$ cat src/rtl/sudoku_group_ctrl.sv
// Sweep sequencer for one sudoku constraint group: read, mask, broadcast, latch.
// Optional SUDOKU_GROUP_ABORT_ON_CONFLICT_EN ends the sweep at the first conflict.
module sudoku_group_ctrl #(
   parameter  int N_CELLS = 9,
   localparam int IDX_W   = $clog2(N_CELLS)
) (
   input  logic               clk,
   input  logic               reset,
   input  logic               start,
   output logic               busy,
   output logic               done,
   output logic               progress,
   output logic               conflict,
   output logic               all_solved,
   output logic [8:0]         used_mask,
   output logic [N_CELLS-1:0] cell_oe,
   output logic [N_CELLS-1:0] cell_we,
   output logic               cell_address,
   output logic               bus_drive,
   output logic [8:0]         bus_out,
   input  logic [8:0]         bus_in,
   output logic               latch_singleton,
   input  logic [N_CELLS-1:0] is_singleton,
   input  logic [N_CELLS-1:0] solved
);

`ifdef SUDOKU_GROUP_ABORT_ON_CONFLICT_EN
   localparam bit ABORT_EN = 1'b1;
`else
   localparam bit ABORT_EN = 1'b0;
`endif

   typedef enum logic [2:0] {
      S_IDLE,
      S_READ,
      S_WRITE,
      S_LATCH,
      S_DONE
   } state_t;

   state_t           state;
   logic [IDX_W-1:0] idx;
   logic [8:0]       used;
   logic [8:0]       nxt_used;
   logic             bad;

   assign used_mask = used;

   // Classify the value on the bus: malformed or already-used digit is a conflict
   always_comb begin
      nxt_used = used | bus_in;
      bad      = 1'b0;
      if (bus_in != 9'd0) begin
         if ((bus_in & (bus_in - 9'd1)) != 9'd0) bad = 1'b1;
         if ((bus_in & used) != 9'd0) bad = 1'b1;
      end
   end

   // Sweep FSM; every output is registered and set up one state ahead
   always_ff @(posedge clk) begin
      if (!reset) begin
         state           <= S_IDLE;
         idx             <= '0;
         used            <= '0;
         busy            <= 1'b0;
         done            <= 1'b0;
         progress        <= 1'b0;
         conflict        <= 1'b0;
         all_solved      <= 1'b0;
         cell_oe         <= '0;
         cell_we         <= '0;
         cell_address    <= 1'b0;
         bus_drive       <= 1'b0;
         bus_out         <= '0;
         latch_singleton <= 1'b0;
      end else begin
         unique case (state)
            S_IDLE: begin
               if (start) begin
                  used       <= '0;
                  conflict   <= 1'b0;
                  progress   <= 1'b0;
                  all_solved <= 1'b0;
                  idx        <= '0;
                  busy       <= 1'b1;
                  cell_oe    <= N_CELLS'(1);
                  state      <= S_READ;
               end
            end
            S_READ: begin
               used <= nxt_used;
               if (bad) conflict <= 1'b1;
               if (bad && ABORT_EN) begin
                  cell_oe <= '0;
                  busy    <= 1'b0;
                  done    <= 1'b1;
                  state   <= S_DONE;
               end else if (idx == IDX_W'(N_CELLS - 1)) begin
                  cell_oe      <= '0;
                  cell_we      <= '1;
                  cell_address <= 1'b1;
                  bus_drive    <= 1'b1;
                  bus_out      <= ~nxt_used;
                  state        <= S_WRITE;
               end else begin
                  idx     <= idx + IDX_W'(1);
                  cell_oe <= cell_oe << 1;
               end
            end
            S_WRITE: begin
               cell_we         <= '0;
               cell_address    <= 1'b0;
               bus_drive       <= 1'b0;
               bus_out         <= '0;
               latch_singleton <= 1'b1;
               state           <= S_LATCH;
            end
            S_LATCH: begin
               latch_singleton <= 1'b0;
               progress        <= |(is_singleton & ~solved);
               all_solved      <= &solved;
               busy            <= 1'b0;
               done            <= 1'b1;
               state           <= S_DONE;
            end
            S_DONE: begin
               done  <= 1'b0;
               state <= S_IDLE;
            end
            default: state <= S_IDLE;
         endcase
      end
   end

endmodule

$ cat config.mk
export PLATFORM = ihp-sg13g2
export DESIGN_NAME = sudoku_group_ctrl
export DESIGN_NICKNAME = d
export VERILOG_FILES = /design/src/rtl/sudoku_group_ctrl.sv
export SDC_FILE = /design/constraint.sdc
export NUM_CORES = 1
export LEC_CHECK = 0
export ABC_AREA = 1
export BUFFER_PORTS_ARGS = -buffer_cell sg13g2_buf_2
export CORE_AREA = 35 35 122 125
export DETAILED_ROUTE_END_ITERATION = 6
export DIE_AREA = 0 0 157 160
export GPL_ROUTABILITY_DRIVEN = 1
export PLACE_DENSITY = 0.79
export SLEW_MARGIN = 20
export SYNTH_ARGS = -nofsm -noshare
export SYNTH_HDL_FRONTEND = slang
export SYNTH_SLANG_ARGS = --single-unit
$ cat constraint.sdc
create_clock -name clk -period 1.05 [get_ports clk]
set_input_delay 0.105 -clock clk [delete_from_list [all_inputs] [get_ports clk]]
set_output_delay 0.105 -clock clk [all_outputs]
set_load 0.01 [all_outputs]
==> impl_metrics.yaml, run 1 <==
global_routing:
  grt_max_degree: 9
  grtUsagemetal2: 0.128
  grt_first_pass_wirelength_mm: 13.6
  grt_pass1_vias: 2007
  grtUsagemetal4: 0
  grt_overflow_total: 0
  grt_antenna_before_repair: 0
  busiest_layer: "Metal2"
  metal3_usage: 0.0736
  grtUsageTotal: 0.0491
pwr:
  ir_worst_vdd_mv: 10.4
  power_leakage_nw: 174
  total_power_w: 0.00340
  p_per_area_nw_per_um2: 665
place:
  gp_congestion: 0.519
  placed_area_um2: 4760
  place_hpwl_mm: 7.78
  port_buffers: 73
  dp.cells: 373
timing:
  post-route-period-util: 0.977
  worst_slew_pin_slew_ps: 159
  min_period_ps: 1030
  rsz0062_at_grt: "yes"
  skew_ps: 4.96
  maxSlewViolCount: 0
  relSlewSlack: 0.937
  setup_viol: 0
  max_freq_mhz: 975
  fin_tns_setup_ps: 0
  drv_fanout: 0
  hold_ws_ps: 55.4
  finalHoldViolations: 0
critical_path:
  critPathCaptureType: "register"
  ff2ff_setup_slack_ps: 20
  cp.arrival_ps: 1140
  path_cells: "buf_2 -> nor2_2 -> o21ai_1 -> inv_2 -> nand2_2 -> nand2_2 -> nand3_1 -> buf_1 -> nor2b_1 -> nor3_2"
  critPathKind: "reg2reg"
  cp_max_fo: 4
  cpMostUsedCell: "nand2_2"
  worstReg2RegStart: "state[2]"
  critPathBufInv: 3
  startpoint_type: "register"
  rr_worst_depth: 10
  r2r-end: "idx[3]"
  cp_slowest_cell: "dfrbpq_2"
  crit_path_max_incr_delay_ps: 200
  cp_top_family: "simple AND/OR/NAND/NOR gates"
  crit_start: "state[2]"
  critPathRequiredTime_ps: 1160
clock_tree:
  cts-buffers-inserted: 9
  cts_root_buf: "buf_4"
  cts.path.max_buffers: 2
  cts_tree: "done"
  clock-sinks: 41
  htree_levels: 3
  clk_latency_ps: 220
  clk_pin_slew_ps: 40
floorplanning:
  core_area_um2: 7550
  dieArea_um2: 25100
  die_height_um: 160
  taps: 0
  die_w_um: 157
  num_rows: 23
  io_pins: 74
  initial_core_util: 0.495
drt:
  via_per_inst: 4.96
  drt_iter0_markers: 121
  drt_wl_total_mm: 9.36
  via_count: 1983
  ant_nets: 0
  drc: 0
  drt_pre_antenna_iters: 4
  wl_per_cell_um: 23.4
logic_synthesis:
  yosys.cell_types.count: 23
  ys_seq_area_frac: 0.537
  syn_area_per_cell_um2: 14.7
  synth-seq-cells: 41
  synthCells: 254
  synthesis.area_um2: 3740
  synth-warning-count: 1
min_path:
  min-delay-path-class: "in2reg"
  hold_depth: 3
  hp-start: "reset"
  hold_end: "idx[0]"
layout:
  antenna_cells: 0
  layout-drive-gt1-share: 0.303
  fin_nets: 425
  area_growth_pct: 36.8
  layout.cells.non_filler: 400
  stdcell_area_um2: 5120
job:
  cap_violations: 0
run_status:
  status: "finished, final reports clean"
area by class of cell:
cell class              instances  area, um2
clock buffers                   9        131
fillers                       413       2440
repair buffers                107        969
flip-flops and latches         41       2010
multi-input cells             166       1500
inverters                      29        165
tie cells                      41        298
clock inverters                 7       38.1
sequential cells by signal, indices dropped and copies added, names as in the netlist:
name,cells
busy,1
bus_out,9
latch_singleton,1
state,3
idx,4
progress,1
done,1
cell_oe,9
all_solved,1
cell_we,1
conflict,1
used_mask,9
cell families after synthesis:
family,count (synthesis),synth area share
buf+inv,46,0.0786
other cells,1,0.00194
flops,41,0.537
compound gates,49,0.125
simple gates,117,0.258
layout by cell type, fill, tap and decap left out, types with 7 or more instances in the layout:
cell / count
buf_2: 80
nand2_1: 43
tiehi: 41
dfrbpq_1: 38
inv_1: 32
a21oi_1: 27
buf_1: 23
nor2_1: 21
nand2b_1: 15
a22oi_1: 13
buf_4: 11
nand2_2: 8
o21ai_1: 7
nand3_1: 7
per-layer routing:
layer   wire [um]  up-vias
Metal3       3790       42
Metal5          0        -
Metal4        293        0
Metal1          -     1098
Metal2       5270      843
cell usage after synthesis, drive strengths merged:
library cell | instances | area share
nor3 | 5 | 0.014
nand3b | 2 | 0.0068
nand2b | 16 | 0.039
o21ai | 7 | 0.017
tiehi | 1 | 0.0019
a21oi | 29 | 0.070
and2 | 1 | 0.0024
nand3 | 7 | 0.017
nor2 | 27 | 0.054
a22oi | 13 | 0.038
dfrbpq | 41 | 0.54
nor4 | 3 | 0.0087
nand2 | 51 | 0.10
buf | 17 | 0.035
nand4 | 3 | 0.0087
nor2b | 2 | 0.0049
inv | 29 | 0.043
power breakdown:
group	switching [W]	internal (W)
clock network	0.000360	0.000335
registers	0.0000326	0.00220
logic	0.000269	0.000201
total	0.000662	0.00274
worst max path at each step:
stage	end	slack, ps	cells past startpoint
after floorplan	idx[3]	120	10
after global placement	conflict	-3	10
after detailed placement	conflict	-40	10
after CTS	conflict	0.9	10
after global routing	conflict	-50	10
final	idx[3]	20	10
what timing repair did:
action / in CTS / in global routing
hold endpoints to repair: 0 / 0
setup endpoints to repair: 6 / 31
resized for setup: 7 / 20
hold buffers: 0 / 0
pin swaps: 6 / 12
setup buffers: 4 / 7
per-stage QoR:
stage,util,setup WS [ps]
2_1_floorplan,-,119
3_3_place_gp,0.630,-3.25
3_5_place_dp,0.630,-42.7
4_1_cts,0.660,0.904
5_1_grt,0.677,-51.6
6_report,0.677,24.2
worst reg2reg max path, delay by kind of cell (launching register included):
family	cells	stage delay, ps
flip-flops	1	200
AO/OA/AOI/OAI	1	80
AND/OR/NAND/NOR	6	390
buffers and inverters	3	230
Power figures use the tool's default switching activity.
==> run 2, diff against run 1 <==
--- a/config.mk
+++ b/config.mk
@@ -8,6 +8,7 @@
 export ABC_AREA = 1
 export BUFFER_PORTS_ARGS = -buffer_cell sg13g2_buf_2
 export CORE_AREA = 35 35 122 125
+export CTS_BUF_LIST = sg13g2_buf_16
 export DETAILED_ROUTE_END_ITERATION = 6
 export DIE_AREA = 0 0 157 160
 export GPL_ROUTABILITY_DRIVEN = 1
==> impl_metrics.yaml, run 2 (synthesis gave the netlist of run 1 again) <==
place:
  dp.cells: 373
  port_buffers: 73
  gp_congestion: 0.519
  place_hpwl_mm: 7.78
timing:
  fin_tns_setup_ps: -2.55
  worst_slack_ps: -2.55
  skew_ps: 2.48
  rsz0062_at_grt: "yes"
  finalHoldViolations: 0
  drv_fanout: 0
  max_freq_mhz: 950
  min_period_ps: 1050
  relSlewSlack: 0.935
  post-route-period-util: 1.00
  setup_viol: 1
  worst_slew_pin_slew_ps: 162
  maxSlewViolCount: 0
floorplanning:
  initial_core_util: 0.495
  die_height_um: 160
  dieArea_um2: 25100
  taps: 0
  num_rows: 23
  die_w_um: 157
  core_area_um2: 7550
  io_pins: 74
layout:
  layout-drive-gt1-share: 0.296
  nFillCells: 379
  area_growth_pct: 43.8
  layout_common_cells: "80 x buf_2, 43 x nand2_1, 41 x tiehi"
  layout.cells.non_filler: 398
  antenna_cells: 0
  final_common_cell: "buf_2"
  fin_nets: 423
global_routing:
  grt_overflow_total: 0
  grt_max_degree: 9
  grt_antenna_before_repair: 0
  grt_pass1_vias: 2019
  grt_first_pass_wirelength_mm: 14.0
  grtUsageTotal: 0.0506
clock_tree:
  cts_root_buf: "buf_16"
  clk_pin_slew_ps: 20
  htree_levels: 3
  clk_latency_ps: 160
  clock-sinks: 41
  cts.path.max_buffers: 2
  cts_tree: "done"
  cts-buffers-inserted: 9
  cts_hold_buf: 0
critical_path:
  cp_max_fo: 4
  startpoint_type: "register"
  cp.arrival_ps: 1090
  critPathRequiredTime_ps: 1090
  critPathCaptureType: "register"
  worstReg2RegStart: "state[0]"
  crit_start: "state[0]"
  critPathKind: "reg2reg"
pwr:
  p_per_area_nw_per_um2: 836
  p_comb_frac: 0.106
  power_leakage_nw: 169
  ir_worst_vdd_mv: 10.2
  swShare: 0.181
  p_clk_frac: 0.394
  seq_power_share: 0.500
  intPower_w: 0.00368
  netSwitchingPower_w: 0.000816
drt:
  via_count: 1991
  via_per_inst: 5.00
  ant_nets: 0
  drt_wl_total_mm: 9.60
  drt_iter0_markers: 159
  drt_pre_antenna_iters: 4
  wl_per_cell_um: 24.1
  drc: 0
min_path:
  min-delay-path-class: "in2reg"
  hp-start: "reset"
run_status:
  violations: "setup timing"
  status: "complete, but fails checks"
job:
  cap_violations: 0
==> run 2: cell types whose count changed in the layout (fill, tap and decap cells not counted), sizes merged <==
| cell | previous run | this run |
|---|---|---|
| buf | 116 | 114 |
==> run 2: path summary, 6_finish.rpt <==
path                            endpoint  cells after the start  slack [ps]
worst min register to register  conflict                      2         290
worst max register to register  conflict                     10          -3
worst max-delay path            conflict                     10          -3
worst min-delay path              idx[0]                      3         120
==> run 2: per-layer routing <==
layer / GRT usage / vias up / wire length, um
Metal5: 0 / - / 4
Metal4: 0 / 2 / 303
Metal1: - / 1093 / -
Metal3: 0.0731 / 33 / 3780
Metal2: 0.135 / 863 / 5500
==> run 2: timing repair <==
item / CTS / global route
setup buffers: 2 / 7
setup endpoints to repair: 7 / 32
resized for setup: 5 / 20
pin swaps: 3 / 10
==> run 2: power by group through the flow <==
stage | Sequential, W | Combinational, W | Clock (W)
after floorplan | 0.00227 | 0.000225 | 0
after global placement | 0.00226 | 0.000413 | 0
after detailed placement | 0.00226 | 0.000417 | 0
after CTS | 0.00224 | 0.000442 | 0.00180
after global routing | 0.00226 | 0.000529 | 0.00188
final | 0.00225 | 0.000476 | 0.00177
==> run 2: cell type report <==
type / count / area [um2] / area share
clock buffer: 9 / 408 / 0.0759
clock inverter: 7 / 38.1 / 0.00708
inverter: 29 / 167 / 0.0310
multi-input combinational: 166 / 1490 / 0.277
sequential: 41 / 2010 / 0.374
tie: 41 / 298 / 0.0553
timing repair buffer: 105 / 963 / 0.179
==> run 2: through the flow <==
stage	hold slack, ps	area, um2	util	total power (W)	setup slack (ps)
4_1_cts	107	5250	0.696	0.00449	-8.03
6_report	122	5380	0.712	0.00450	-2.55
5_1_grt	136	5380	0.712	0.00466	-74.7
3_3_place_gp	279	4760	0.630	0.00267	-3.25
3_5_place_dp	283	4760	0.630	0.00268	-42.7
2_1_floorplan	192	4030	-	0.00249	119
==> run 2: worst max-delay path, cell delays in order, from the launching register on <==
cell	delay [ps]
dfrbpq_2	200
inv_4	30
nor3_2	120
buf_2	130
nand2_2	50
nor2_2	50
nand2_2	60
nor3_2	120
nand2_2	80
nand2_2	40
a21oi_1	50
==> run 3, diff against run 2 <==
--- a/config.mk
+++ b/config.mk
@@ -13,6 +13,7 @@
 export DIE_AREA = 0 0 157 160
 export GPL_ROUTABILITY_DRIVEN = 1
 export PLACE_DENSITY = 0.79
+export SKIP_CTS_REPAIR_TIMING = 1
 export SLEW_MARGIN = 20
 export SYNTH_ARGS = -nofsm -noshare
 export SYNTH_HDL_FRONTEND = slang
==> impl_metrics.yaml, run 3 (synthesis gave the netlist of run 1 again) <==
floorplanning:
  taps: 0
  core_area_um2: 7550
  dieArea_um2: 25100
  die_w_um: 157
  num_rows: 23
  die_height_um: 160
  initial_core_util: 0.495
  io_pins: 74
timing:
  worst_slack_ps: -39.3
  drv_fanout: 0
  setup_viol: 2
  rsz0062_at_grt: "yes"
  post-route-period-util: 1.04
  worst_slew_pin_slew_ps: 202
  skew_ps: 2.13
  relSlewSlack: 0.919
  max_freq_mhz: 918
  finalHoldViolations: 0
  min_period_ps: 1090
  maxSlewViolCount: 0
clock_tree:
  clock-sinks: 41
  cts.path.max_buffers: 2
  cts_root_buf: "buf_16"
  cts-buffers-inserted: 9
  clk_latency_ps: 160
  clk_pin_slew_ps: 20
  cts_tree: "done"
  htree_levels: 3
critical_path:
  r2r-end: "conflict"
  rr_worst_depth: 10
  cp_slowest_cell: "dfrbpq_2"
  cp_num_cells: 10
  worstReg2RegStart: "state[0]"
  critPathBufInv: 2
  critPathCaptureType: "register"
  critPathKind: "reg2reg"
  crit_start: "state[0]"
  crit_path_max_incr_delay_ps: 200
  startpoint_type: "register"
  cpMostUsedCell: "nand2_2"
  worstSetupEndpoint: "conflict"
  cp_max_fo: 4
  ff2ff_setup_slack_ps: -40
  cp_top_family: "simple AND/OR/NAND/NOR gates"
  cp.arrival_ps: 1130
  critPathRequiredTime_ps: 1090
  path_cells: "inv_4 -> nor3_2 -> buf_2 -> nand2_2 -> nor2_2 -> nand2_2 -> nor3_2 -> nand2_2 -> nand2_2 -> a21oi_2"
layout:
  final_common_cell: "buf_2"
  fin_nets: 426
  antenna_cells: 0
  regArea_um2: 2010
  area_growth_pct: 46.5
  nFillCells: 369
  layout_common_cells: "81 x buf_2, 41 x tiehi, 38 x dfrbpq_1"
  layout-drive-gt1-share: 0.344
  stdcell_area_um2: 5480
  multi_input_area_um2: 1570
pwr:
  p_clk_frac: 0.393
  ir_worst_vdd_mv: 27.6
  netSwitchingPower_w: 0.000832
  seq_power_share: 0.497
  intPower_w: 0.00369
  swShare: 0.184
  p_per_area_nw_per_um2: 825
  power_leakage_nw: 164
  p_comb_frac: 0.110
  total_power_w: 0.00452
run_status:
  violations: "setup timing"
  status: "complete, but fails checks"
global_routing:
  grt_first_pass_wirelength_mm: 13.7
  grt_overflow_total: 0
  grt_max_degree: 9
  grt_pass1_vias: 1993
  grtUsageTotal: 0.0500
  grt_antenna_before_repair: 0
drt:
  drt_iter0_markers: 158
  ant_nets: 0
  drc: 0
  via_per_inst: 4.91
  via_count: 1969
  drt_pre_antenna_iters: 4
  wl_per_cell_um: 24.3
  drt_wl_total_mm: 9.74
min_path:
  min-delay-path-class: "in2reg"
place:
  port_buffers: 73
  placed_area_um2: 4760
  gp_congestion: 0.519
  place_hpwl_mm: 7.78
job:
  cap_violations: 0
## run 3: cell count changes in the layout (fill, tap and decap cells not counted), sizes merged
cell	previous run	this run
buf	114	117
## run 3: worst min-delay path, stage by stage
cell and delay, ps:
buf_2 70, o21ai_1 40, a21oi_1 30
## run 3: metrics by stage
stage               hold slack [ps]  cells  worst slack, ps  utilization  setup TNS (ps)
floorplan                       192    294              119            -               0
detailed placement              283    373            -42.7        0.630           -58.1
CTS                             107    389            -47.5        0.689            -139
global placement                279    373            -3.25        0.630           -3.25
finish                          119    401            -39.3        0.725           -48.5
global route                    130    401             -109        0.725           -1090
## run 3: routing by layer
metal   global-route usage  vias up  wire, um
Metal1                   -     1098         -
Metal2               0.133      851      5760
Metal3              0.0726       20      3830
Metal4                   0        0       149
Metal5                   0        -         0
## run 3: cell type report
class,instances,area share
clock inverter,7,0.00695
inverter,29,0.0311
tie,41,0.0543
timing repair buffer,108,0.178
multi-input combinational,166,0.287
sequential,41,0.368
clock buffer,9,0.0745
## run 3: worst min-delay path by stage
stage | startpoint | to | slack [ps] | cells after the start
final | reset | idx[0] | 120 | 3
after global routing | reset | idx[0] | 130 | 3
after CTS | reset | idx[0] | 110 | 3
after detailed placement | conflict | conflict | 280 | 2
after global placement | reset | idx[0] | 280 | 3
after floorplan | reset | idx[0] | 190 | 2
## run 3: power by group through the flow
| stage | logic (W) | clock network, W | registers, W |
|---|---|---|---|
| final | 0.000497 | 0.00178 | 0.00225 |
| after CTS | 0.000421 | 0.00180 | 0.00224 |
| after global placement | 0.000413 | 0 | 0.00226 |
| after global routing | 0.000548 | 0.00188 | 0.00225 |
| after floorplan | 0.000225 | 0 | 0.00227 |
| after detailed placement | 0.000417 | 0 | 0.00226 |
